### config.mk
export PLATFORM = ihp-sg13g2
export DESIGN_NAME = pcode_loader
export DESIGN_NICKNAME = d
export VERILOG_FILES = /design/src/rtl/pcode_loader.sv
export SDC_FILE = /design/constraint.sdc
export NUM_CORES = 1
export LEC_CHECK = 0
export BUFFER_PORTS_ARGS = -buffer_cell sg13g2_buf_2
export CAP_MARGIN = 40
export CORE_MARGIN = 17
export CORE_UTILIZATION = 55
export CTS_CLUSTER_DIAMETER = 50
export DETAILED_ROUTE_END_ITERATION = 8
export GPL_TIMING_DRIVEN = 0
export MAX_ROUTING_LAYER = Metal4
export PLACE_DENSITY = 0.81
export RECOVER_POWER = 50
export SETUP_SLACK_MARGIN = 0.2
export SYNTH_ARGS = -nofsm -noshare
export SYNTH_HDL_FRONTEND = slang
export SYNTH_SLANG_ARGS = --single-unit
### constraint.sdc
create_clock -name clk -period 1.74 [get_ports clk]
set_input_delay 0.348 -clock clk [delete_from_list [all_inputs] [get_ports clk]]
set_output_delay 0.348 -clock clk [all_outputs]
set_load 0.1 [all_outputs]
### src/rtl/pcode_loader.sv
// pcode_loader: streams PCODE_LEN code bytes from a valid/ready source into
// code memory with one-cycle write latency. Define PCODE_LOADER_CSUM_EN to
// require a trailing XOR checksum byte before completion is reported.
//
// state | meaning
// IDLE  | waiting for start
// LOAD  | accepting code bytes and writing them to memory
// CHECK | waiting for the checksum trailer byte (CSUM build only)
// DONE  | one-cycle completion pulse
module pcode_loader #(
  parameter int PCODE_LEN = 40920
) (
  input  logic        clk,
  input  logic        rst,
  input  logic        start,
  input  logic        abort,
  input  logic [7:0]  s_data,
  input  logic        s_valid,
  output logic        s_ready,
  output logic        wr_en,
  output logic [15:0] wr_addr,
  output logic [7:0]  wr_data,
  output logic        busy,
  output logic        done,
  output logic        csum_err
);

  typedef enum logic [1:0] {IDLE, LOAD, CHECK, DONE} state_t;

  localparam logic [15:0] LAST_IDX = 16'(PCODE_LEN - 1);

  state_t      state, next_state;
  logic [15:0] index;
  logic        accept;
  logic        last_byte;

  // s_ready is only ever high in LOAD/CHECK, so accept implies one of those.
  assign accept    = s_valid && s_ready;
  assign last_byte = (index == LAST_IDX);

`ifdef PCODE_LOADER_CSUM_EN
  logic [7:0] csum;
  logic       csum_ok;
  assign csum_ok = (s_data == csum);
`endif

  // State register
  always_ff @(posedge clk) begin
    if (rst) state <= IDLE;
    else     state <= next_state;
  end

  // Next-state logic; abort only matters while a load is active
  always_comb begin
    next_state = state;
    case (state)
      IDLE:  if (start) next_state = LOAD;
      LOAD: begin
        if (abort) next_state = IDLE;
        else if (accept && last_byte) begin
`ifdef PCODE_LOADER_CSUM_EN
          next_state = CHECK;
`else
          next_state = DONE;
`endif
        end
      end
      CHECK: begin
`ifdef PCODE_LOADER_CSUM_EN
        if (abort)       next_state = IDLE;
        else if (accept) next_state = csum_ok ? DONE : IDLE;
`else
        next_state = IDLE;
`endif
      end
      DONE:    next_state = IDLE;
      default: next_state = IDLE;
    endcase
  end

  // Registered outputs track the state being entered; write port lags acceptance by one cycle
  always_ff @(posedge clk) begin
    if (rst) begin
      index    <= '0;
      s_ready  <= 1'b0;
      wr_en    <= 1'b0;
      wr_addr  <= '0;
      wr_data  <= '0;
      busy     <= 1'b0;
      done     <= 1'b0;
      csum_err <= 1'b0;
`ifdef PCODE_LOADER_CSUM_EN
      csum     <= '0;
`endif
    end else begin
      s_ready <= (next_state == LOAD) || (next_state == CHECK);
      busy    <= (next_state != IDLE);
      done    <= (next_state == DONE);
      wr_en   <= 1'b0;

      if (state == IDLE && start) begin
        index    <= '0;
        csum_err <= 1'b0;
`ifdef PCODE_LOADER_CSUM_EN
        csum     <= '0;
`endif
      end

      if (state == LOAD && accept && !abort) begin
        wr_en   <= 1'b1;
        wr_addr <= index;
        wr_data <= s_data;
        if (!last_byte) index <= index + 16'd1;
`ifdef PCODE_LOADER_CSUM_EN
        csum    <= csum ^ s_data;
`endif
      end

`ifdef PCODE_LOADER_CSUM_EN
      if (state == CHECK && accept && !abort && !csum_ok) csum_err <= 1'b1;
`endif
    end
  end

endmodule
# After elaboration in Yosys (flattened, before gate mapping)
# Cells that the tools add are included.
[classes]
add_sub_neg = 1
eq_ne = 7
muxes = 8
n_reduce_logical = 10
[ops]
columns = ["op", "count"]
rows = [
  ["two-way mux 16 bit", 3],
  ["adder 16 x 1 -> 16 bit, second input constant", 1],
  ["== test 16 bit, second input constant", 1],
  ["== test 2 bit, second input constant", 4],
  ["two-way mux 2 bit", 3],
  ["one-hot mux 2 bit (3 select lines)", 1],
  ["logical AND 1 bit", 5],
  ["== test 2 x 1 -> 1 bit, second input constant", 2],
  ["zero test 2 bit", 1],
  ["nonzero test 2 bit", 1],
  ["OR reduction 2 bit", 1],
  ["zero test 1 bit", 1],
  ["logical OR 1 bit", 1],
  ["two-way mux 1 bit", 1],
]
[word_totals]
regBits = 46
input_bits = 13
elab_cells = 34

# Depth between registers and ports, before layout
# Gate-level depths: netlist (run 1).
[logic_depth]
depth_word = 7
depth_mapped = 7
ltp_nobuf = 5

# Worst setup path after synthesis (run 1)
# OpenSTA, ideal clock, no wires.
[synth_timing]
kind = "reg-to-reg"
from = "reg state[1]"
to = "reg wr_addr[10]"
setup_time_ps = 126
arrival_ps = 1314
required_time_ps = 1614
setup_slack_ps = 300
path_stages_with_launch = 8
path_buffers = 3
synth_period_minus_slack_ps = 1440
path_cell_list = "dfrbpq_1 nand3b_1 or2_1 buf_1 buf_1 buf_1 nand2_1 a21oi_1"
[synth_via]
elab_chain_cells = 3
[synth_rtl]
columns = ["item", "line", "rtl"]
rows = [
  ["from (decl)", "32", "state_t state, next_state;"],
  ["from (signal assigned)", "50", "else state <= next_state;"],
  ["== test 2 x 1 -> 1 bit", "109", "if (state == LOAD && accept && !abort) begin"],
  ["logical AND 1 bit (2 in series)", "109", ""],
  ["to (signal assigned)", "111", "wr_addr <= index;"],
  ["to (decl)", "21", "output logic [15:0] wr_addr,"],
]
# Every way passes these cells.
# A chain may end at the register's enable or synchronous reset.

# Final worst setup path (run 1)
[layout_timing]
from = "reg state[1]"
to = "reg index[2]"
[layout_via]
elab_chain_cells = 5
word_cells_on_any_way = 8
cone_classes = "eq/ne (1); mux (3); reduce/logical (4)"
[layout_rtl]
columns = ["item", "line", "rtl"]
rows = [
  ["zero test 2 bit", "101", "if (state == IDLE && start) begin"],
  ["logical AND 1 bit", "101", ""],
  ["two-way mux 16 bit", "101", ""],
  ["two-way mux 16 bit", "113", "if (!last_byte) index <= index + 16'd1;"],
  ["two-way mux 16 bit *", "109", ""],
  ["to (signal assigned)", "113", ""],
  ["to (decl)", "33", "logic [15:0] index;"],
]
# Mark *: on every way between the ends. The rest lies on a longest branch, timed or not.

==> flow_summary.yaml, run 1 <==
drt:
  vias_per_cell: 5.40
  metal2Wirelength_mm: 3.66
  drt_iter0_drc: 120
  ant_nets: 0
  wl_mm: 7.18
  drc: 0
  dr_wl_metal3_mm: 3.32
  drt_pass1_iterations: 6
  wl_per_cell_um: 20.6
  via_count: 1885
  routed-wl-metal4_um: 188
critical_path:
  cp.arrival_ps: 1570
  critPathMaxStageDelay_ps: 320
  cp_cell_sequence: "nand3b_1 > or2_1 > buf_1 > nor2_1 > inv_1 > a221oi_1"
  worst-path-buf-inv: 2
  crit_end: "index[2]$_SDFF_PP0_"
  worst_ep_required_time_ps: 1820
  reg2reg_to: "index[2]$_SDFF_PP0_"
  critPathLaunch: "state[1]$_SDFF_PP0_"
  cp_slowest_cell: "nor2_1"
  crit_type: "register to register"
  path_depth: 6
  reg2reg_depth: 6
  cp-end-kind: "register"
  r2r_slack_ps: 250
  cp_top_family: "simple AND/OR/NAND/NOR gates"
  startpoint_type: "register"
  cp_max_fo: 8
  rr_startpoint: "state[1]$_SDFF_PP0_"
synthesis:
  avgSynthCellArea_sq_um: 16.3
  synthCells: 239
  ys_seq_area_share_pct: 55.5
  ys_warn_count: 1
  synth.distinct_cells: 32
  ys_seq_elements: 44
  netlist_area_sq_um: 3880
power_and_ir_drop:
  power_density_nw_per_um2: 390
  vdd_ir_drop_max_mv: 4.04
  leakage_nw: 131
  fin_total_pwr_mw: 1.86
cts:
  clock_latency_ps: 230
  clk_pin_slew_worst_paths_ps: 50
  cts_sinks: 44
  cts_buffers: 9
  cts_buffer_depth: 2
  hold_buffers: 0
  h-tree-depth: 3
  root_buffer: "buf_4"
  cts_tree: "done"
global_route:
  grt_overflow: 0
  antenna_found_initial: 0
  first_global_vias: 1919
  grt_max_degree: 9
  grt_pass1_wl_mm: 11.6
  track_usage_pct: 10.3
place:
  portBuffers: 40
  hpwl_mm: 5.73
  globalplace.congestion: 0.685
  placed_cells: 333
layout:
  fillers: 328
  finalNonFillerCells: 349
  syn2layout_area_growth_pct: 23.0
  insertedDiodeCount: 0
  final_util_pct: 72.1
  fin_nets: 360
  drive_gt1_share_pct: 8.02
die:
  start_util_pct: 58.6
  fp.dieArea_sq_um: 13900
  row_count: 21
  core_area_sq_um: 6630
  die_w_um: 118
  taps: 0
  io-pin-count: 42
  die_h_um: 118
run_status:
  outcome: "finished clean"
timing:
  skew_ps: 3.15
  grt_setup_unrepaired: "no"
  finalHoldViolCount: 0
  fmax_mhz: 669
  tns_ps: 0
  drv_fanout: 0
  post-route-period-util_pct: 85.9
  setup_viol: 0
  tightest_slew_ps: 429
  max-slew-margin-rel_pct: 82.9
  min_period_ps: 1490
  drv_slew: 0
job:
  max_cap_violations: 0
worst_hold_path:
  hp-class: "input port to register"
## report_power, final
part	internal [mW]	switching [mW]
Clock	0.197	0.222
Combinational	0.0172	0.0567
Sequential	1.37	0.00219
## cells by family (layout without fill, tap and decap cells)
logic type             after synthesis  after routing  share of synthesized area, %
AO/OA/AOI/OAI                       42             42                          10.4
XOR/XNOR                             6              6                          2.24
buffers and inverters               22             89                          4.20
flip-flops                          44             44                          55.5
multiplexers                         1              1                         0.467
other                                2             45                         0.374
AND/OR/NAND/NOR                    122            122                          26.8
## sequential cells by signal, indices dropped and copies added, names as in the netlist
signal   count
index       16
wr_en        1
state        2
wr_data      8
s_ready      1
wr_addr     16
## placed cells by master, fill, tap and decap left out, drive strengths merged, types with 3 or more instances in the layout
master	n
a21oi	30
nand2b	3
inv	12
nand2	58
xnor2	3
nor3	7
nand3	5
nand4	9
tiehi	44
or2	4
nor2	18
nor4	7
dfrbpq	44
xor2	3
o21ai	6
and2	3
a221oi	3
buf	77
## synth_stat cells
cell,number,area (sq um)
nor2_2,1,10.9
and2_1,3,27.2
nand2_1,58,421
tiehi,1,7.26
nand3b_1,2,25.4
nor4_1,6,65.3
nand4_1,9,98.0
or2_1,4,36.3
nor4_2,1,21.8
inv_1,8,43.5
a21o_1,1,12.7
dfrbpq_1,44,2160
nor3_1,7,63.5
xnor2_1,3,43.5
and4_1,1,14.5
nor2b_1,1,9.07
a22oi_1,2,21.7
buf_2,1,9.07
buf_8,1,23.6
a221oi_1,3,43.5
nand3_1,5,45.4
buf_1,12,87.1
tielo,1,7.26
or4_1,1,14.5
or3_1,1,12.7
nand2b_1,3,27.2
and3_1,2,25.4
xor2_1,3,43.5
mux2_1,1,18.1
a21oi_1,30,272
nor2_1,17,123
o21ai_1,6,54.4
## routing by layer
metal,global-route usage [%],share of wire (%),vias up
Metal5,-,0,-
Metal4,0,2.6,0
Metal3,12.1,46,37
Metal2,18.2,51,827
Metal1,-,-,1021
## stage by stage
stage	hold slack [ps]	worst slack, ps	cell area, sq um
2_1_floorplan	273	300	4200
3_3_place_gp	285	198	4560
3_5_place_dp	289	10.3	4640
4_1_cts	277	225	4800
5_1_grt	269	125	4780
6_report	284	245	4780
## cell type report
class | count | area, sq um | share of cell area [%]
clock buffers | 9 | 131 | 2.73
clock inverters | 4 | 21.8 | 0.456
inverters | 8 | 43.5 | 0.912
tie cells | 45 | 327 | 6.84
multi-input cells | 171 | 1560 | 32.7
flip-flops and latches | 44 | 2160 | 45.1
plain buffers | 14 | 120 | 2.51
repair buffers | 54 | 417 | 8.74
## what timing repair did
item	in CTS	in global routing
resized for setup	1	3
cloned	0	0
endpoints found under the setup margin	6	10
setup buffers	0	3
pin swaps	0	1
## worst reg2reg max path, stage by stage (launching register included)
cell	delay [ps]
dfrbpq_1	240
nand3b_1	160
or2_1	130
buf_1	90
nor2_1	320
inv_1	210
a221oi_1	200
## worst min path at each step
stage	start	to	slack, ps	cells after the start
floorplan	index[11]$_SDFF_PP0_	index[11]$_SDFF_PP0_	270	2
global placement	wr_data[2]$_SDFFE_PP0P_	wr_data[2]$_SDFFE_PP0P_	290	2
detailed placement	wr_addr[5]$_SDFFE_PP0P_	wr_addr[5]$_SDFFE_PP0P_	290	2
CTS	s_data[5]	wr_data[5]$_SDFFE_PP0P_	280	3
global route	s_data[5]	wr_data[5]$_SDFFE_PP0P_	270	3
finish	s_data[6]	wr_data[6]$_SDFFE_PP0P_	280	3
(Power assumes the default switching activity.)
==> run 2: changes to the inputs <==
--- a/config.mk
+++ b/config.mk
@@ -6,7 +6,8 @@
 export NUM_CORES = 1
 export LEC_CHECK = 0
 export BUFFER_PORTS_ARGS = -buffer_cell sg13g2_buf_2
-export CAP_MARGIN = 40
+export CAP_MARGIN = 30
+export CORE_ASPECT_RATIO = 1.25
 export CORE_MARGIN = 17
 export CORE_UTILIZATION = 55
 export CTS_CLUSTER_DIAMETER = 50
==> flow_summary.yaml, run 2 (same netlist as run 1, synthesis figures left out) <==
layout:
  top_regs: "index (16), wr_addr (16), wr_data (8)"
  layout_commonest_cell: "nand2_1"
  drive_gt1_share_pct: 7.98
  insertedDiodeCount: 0
  fin_nets: 362
  layout_common_cells: "58 x nand2_1, 54 x buf_1, 44 x dfrbpq_1, 44 x tiehi, 30 x a21oi_1"
  finalNonFillerCells: 351
  fillers: 362
  syn2layout_area_growth_pct: 23.4
cts:
  h-tree-depth: 3
  root_buffer: "buf_4"
  clk_pin_slew_worst_paths_ps: 50
  cts_buffers: 9
  hold_buffers: 0
  cts_buffer_depth: 2
  cts_tree: "done"
  cts_sinks: 44
  clock_latency_ps: 230
place:
  placed_cells: 333
  portBuffers: 40
  hpwl_mm: 5.87
  globalplace.congestion: 0.618
critical_path:
  cp.arrival_ps: 1540
  crit_type: "register to register"
  cp_top_family: "simple AND/OR/NAND/NOR gates"
  cp-end-kind: "register"
  cp_slowest_cell: "nor2_1"
  cp_max_fo: 8
  worst_ep_required_time_ps: 1820
  cp_cell_sequence: "nand3b_1 > or2_1 > buf_1 > nor2_1 > inv_1 > a221oi_1"
  worst-path-buf-inv: 2
  critPathMaxStageDelay_ps: 300
  startpoint_type: "register"
power_and_ir_drop:
  vdd_ir_drop_max_mv: 2.34
  seq_power_share_pct: 73.6
  p_clk_share_pct: 22.5
  swShare_pct: 15.1
  p_sw_mw: 0.281
  fin_total_pwr_mw: 1.86
  intPower_mw: 1.58
  power_density_nw_per_um2: 389
  combPwrFrac_pct: 4.0
  leakage_nw: 138
worst_hold_path:
  hp-class: "input port to register"
drt:
  ant_nets: 0
  drt_pass1_iterations: 4
  drt_iter0_drc: 144
  via_count: 1913
  wl_per_cell_um: 21.0
  wl_mm: 7.39
  drc: 0
  vias_per_cell: 5.45
global_route:
  grt_max_degree: 9
  grt_pass1_wl_mm: 11.9
  antenna_found_initial: 0
  track_usage_pct: 10.9
  first_global_vias: 1911
  grt_overflow: 0
die:
  start_util_pct: 57.2
  fp.dieArea_sq_um: 14000
  core_area_sq_um: 6790
  die_h_um: 128
  io-pin-count: 42
  die_w_um: 109
  row_count: 24
  taps: 0
timing:
  post-route-period-util_pct: 84.2
  setup_viol: 0
  grt_setup_unrepaired: "no"
  min_period_ps: 1470
  tightest_slew_ps: 437
  max-slew-margin-rel_pct: 82.6
  fmax_mhz: 682
  finalHoldViolCount: 0
  drv_slew: 0
  tns_ps: 0
  drv_fanout: 0
  skew_ps: 9.04
run_status:
  outcome: "finished clean"
job:
  max_cap_violations: 0
## run 2: cell count changes in the layout (fill, tap and decap cells not counted)
cell / change
buf_1: +2
## run 2: final timing paths
kind / start / to / slack (ps) / cells past startpoint
worst min-delay path: s_data[2] / wr_data[2]$_SDFFE_PP0P_ / 280 / 3
worst max register to register: state[1]$_SDFF_PP0_ / index[2]$_SDFF_PP0_ / 270 / 6
worst max-delay path: state[1]$_SDFF_PP0_ / index[2]$_SDFF_PP0_ / 270 / 6
worst min register to register: wr_addr[15]$_SDFFE_PP0P_ / wr_addr[15]$_SDFFE_PP0P_ / 300 / 2
## run 2: metal layers
| layer | wire, um | global-route usage, % | vias up |
|---|---|---|---|
| Metal5 | 0 | - | - |
| Metal4 | 360 | 0 | 0 |
| Metal3 | 3140 | 11.2 | 59 |
| Metal2 | 3890 | 21.4 | 825 |
| Metal1 | - | - | 1029 |
## run 2: timing repair
item / CTS / global route
resized for setup: 2 / 2
endpoints found under the setup margin: 3 / 11
pin swaps: 0 / 3
cloned: 0 / 0
endpoints found under the hold margin: 0 / 0
setup buffers: 0 / 5
## run 2: final cells by class
| class | count | area, sq um | share of cell area [%] |
|---|---|---|---|
| inverter | 8 | 43.5 | 0.909 |
| clock inverter | 4 | 21.8 | 0.454 |
| buffer | 14 | 120 | 2.50 |
| clock buffer | 9 | 131 | 2.73 |
| timing repair buffer | 56 | 432 | 9.01 |
| tie | 45 | 327 | 6.82 |
| sequential | 44 | 2160 | 45.0 |
| multi-input combinational | 171 | 1560 | 32.6 |
## run 2: metrics by stage
step,hold slack [ps],utilization [%],instance area (sq um),setup slack (ps)
floorplan,273,-,4200,300
global placement,285,67.1,4560,196
detailed placement,291,68.3,4640,24.6
CTS,276,70.8,4810,252
global route,269,70.5,4790,167
finish,282,70.5,4790,275
## run 2: worst min-delay path: cells and delay by family
kind | cells | cell delay, ps
AO/OA/AOI/OAI | 1 | 40
buffers and inverters | 1 | 60
AND/OR/NAND/NOR | 1 | 30
## run 2: power groups by stage
stage	Combinational, mW	Clock (mW)	Sequential, mW
global placement	0.0690	0	1.39
finish	0.0739	0.419	1.37
CTS	0.0734	0.431	1.37
floorplan	0.0334	0	1.41
global route	0.0811	0.464	1.37
detailed placement	0.0730	0	1.39
==> run 3: changes to the inputs <==
--- a/config.mk
+++ b/config.mk
@@ -5,16 +5,17 @@
 export SDC_FILE = /design/constraint.sdc
 export NUM_CORES = 1
 export LEC_CHECK = 0
+export ABC_AREA = 1
 export BUFFER_PORTS_ARGS = -buffer_cell sg13g2_buf_2
 export CAP_MARGIN = 30
 export CORE_ASPECT_RATIO = 1.25
 export CORE_MARGIN = 17
-export CORE_UTILIZATION = 55
+export CORE_UTILIZATION = 49
 export CTS_CLUSTER_DIAMETER = 50
 export DETAILED_ROUTE_END_ITERATION = 8
 export GPL_TIMING_DRIVEN = 0
 export MAX_ROUTING_LAYER = Metal4
-export PLACE_DENSITY = 0.81
+export PLACE_DENSITY = 0.77
 export RECOVER_POWER = 50
 export SETUP_SLACK_MARGIN = 0.2
 export SYNTH_ARGS = -nofsm -noshare
==> constraint.sdc (replaced) <==
create_clock -name clk -period 1.3 [get_ports clk]
set_input_delay 0.26 -clock clk [delete_from_list [all_inputs] [get_ports clk]]
set_output_delay 0.26 -clock clk [all_outputs]
set_load 0.1 [all_outputs]
==> flow_summary.yaml, run 3 <==
timing:
  drv_slew: 0
  grt_setup_unrepaired: "yes"
  post-route-period-util_pct: 103
  layout_setup_ws_ps: -41.2
  skew_ps: 8.10
  min_period_ps: 1340
  fmax_mhz: 746
  drv_fanout: 0
  finalHoldViolCount: 0
  tns_ps: -125
  hold_ws_ps: 185
  setup_viol: 6
  tightest_slew_ps: 437
  max-slew-margin-rel_pct: 82.6
cts:
  cts_sinks: 44
  clock_latency_ps: 230
  h-tree-depth: 3
  cts_buffers: 9
  cts_buffer_depth: 2
  root_buffer: "buf_4"
  clk_pin_slew_worst_paths_ps: 50
  cts_tree: "done"
drt:
  drt_iter0_drc: 160
  vias_per_cell: 5.43
  ant_nets: 0
  via_count: 2040
  drt_pass1_iterations: 4
  wl_per_cell_um: 21.5
  drc: 0
  wl_mm: 8.07
global_route:
  antenna_found_initial: 0
  track_usage_pct: 10.0
  grt_pass1_wl_mm: 11.7
  grt_overflow: 0
  first_global_vias: 1943
  grt_max_degree: 9
synthesis:
  ys_warn_count: 1
  avgSynthCellArea_sq_um: 15.9
  synth.distinct_cells: 18
  ys_seq_area_share_pct: 58.2
  synth_ff_type: "dfrbpq_1"
  synthCells: 233
  ys_top_cells_by_area: "dfrbpq_1 58%, a21oi_1 8.3%, o21ai_1 8.1%, inv_1 5.7%, nand2_1 4.9%"
  yosys.area.top_type: "dfrbpq_1"
  netlist_area_sq_um: 3710
  synth_top_area_share_pct: 58.2
  yosysMostFrequentCell: "dfrbpq_1"
  synth_commonest_cells: "44 x dfrbpq_1, 39 x inv_1, 34 x a21oi_1"
  ys_seq_elements: 44
run_status:
  violations: "negative setup slack"
  outcome: "complete, but fails checks"
place:
  dp_slack_ps: -280
  hpwl_mm: 5.36
  globalplace.congestion: 0.548
  portBuffers: 40
die:
  die_w_um: 112
  start_util_pct: 50.8
  io-pin-count: 42
  fp.dieArea_sq_um: 14700
  core_area_sq_um: 7300
  taps: 0
  die_h_um: 131
  row_count: 25
power_and_ir_drop:
  seq_power_share_pct: 70.7
  p_clk_share_pct: 23.3
  fin_total_pwr_mw: 2.62
  swShare_pct: 16.8
  power_density_nw_per_um2: 496
  intPower_mw: 2.18
  combPwrFrac_pct: 6.0
  vdd_ir_drop_max_mv: 4.80
  leakage_nw: 164
  p_sw_mw: 0.441
layout:
  fin_nets: 384
  syn2layout_area_growth_pct: 42.6
  top_regs: "index (16), wr_addr (16), wr_data (8)"
  final_util_pct: 72.4
  layout_commonest_cell: "buf_1"
  layout_common_cells: "64 x buf_1, 44 x tiehi, 39 x inv_1"
  insertedDiodeCount: 0
  drive_gt1_share_pct: 18.1
job:
  max_cap_violations: 0
worst_hold_path:
  hp-class: "input port to register"
critical_path:
  cp-end-kind: "register"
  startpoint_type: "register"
  worst_ep_required_time_ps: 1420
  cp.arrival_ps: 1470
  cp_max_fo: 6
  crit_type: "register to register"
[run 3: cell types whose count changed after synthesis, sizes merged, moves of 4 or more]
cell and change:
nand2 -33, or2 -4, a21oi +4, nor2 -8, nand4 -7, inv +31
a22oi +10, nor4 -6, o21ai +27
[run 3: power by group through the flow]
stage / registers, mW / logic [mW] / clock network, mW
floorplan: 1.93 / 0.0512 / 0
global placement: 1.88 / 0.132 / 0
detailed placement: 1.88 / 0.136 / 0
CTS: 1.85 / 0.140 / 0.612
global route: 1.85 / 0.168 / 0.684
finish: 1.85 / 0.157 / 0.611
[run 3: area by class of cell]
| type | count | area [sq um] |
|---|---|---|
| clock buffer | 12 | 152 |
| tie | 45 | 327 |
| clock inverter | 4 | 21.8 |
| inverter | 39 | 223 |
| fill | 322 | 2020 |
| sequential | 44 | 2170 |
| timing repair buffer | 84 | 847 |
| buffer | 11 | 245 |
| multi-input combinational | 137 | 1300 |
[run 3: timing repair]
| item | CTS | global route |
|---|---|---|
| resized for setup | 29 | 32 |
| setup endpoints to repair | 41 | 38 |
| hold buffers | 0 | 0 |
| pin swaps | 12 | 12 |
| setup buffers | 22 | 12 |
[run 3: metrics by stage]
step | std cells | area (sq um)
after floorplan | 276 | 4070
after global placement | 316 | 4430
after detailed placement | 326 | 4510
after CTS | 364 | 4940
after global routing | 376 | 5290
final | 376 | 5290
[run 3: path summary, 6_finish.rpt]
kind / slack [ps] / cells after the start / start / endpoint
setup / recovery: -40 / 8 / index[1]$_SDFF_PP0_ / index[14]$_SDFF_PP0_
hold / removal: 180 / 3 / s_data[6] / wr_data[6]$_SDFFE_PP0P_
setup reg to reg: -40 / 8 / index[1]$_SDFF_PP0_ / index[14]$_SDFF_PP0_
hold reg to reg: 300 / 2 / wr_addr[13]$_SDFFE_PP0P_ / wr_addr[13]$_SDFFE_PP0P_
[run 3: cell families after synthesis]
family	after synthesis	synth area share [%]
AOI/OAI and AO/OA	79	19.9
xor gates and xnor gates	1	0.392
DFF	44	58.2
buffers and inverters	50	7.88
other	2	0.392
and+or+nand+nor	57	13.3
[run 3: worst max-delay path, cell delays in order, from the launching register on]
cell,delay (ps)
dfrbpq_2,200
nand3_1,140
nor3_2,110
nand4_1,190
nor3_2,210
nand3_1,160
buf_1,100
o21ai_1,80
nor2_1,50
[run 3: layer usage]
layer | GRT usage, % | wire length, um | vias up
Metal1 | - | - | 1058
Metal2 | 19.9 | 4580 | 906
Metal3 | 10.1 | 3040 | 76
Metal4 | 0 | 451 | 0
Metal5 | - | 0 | -
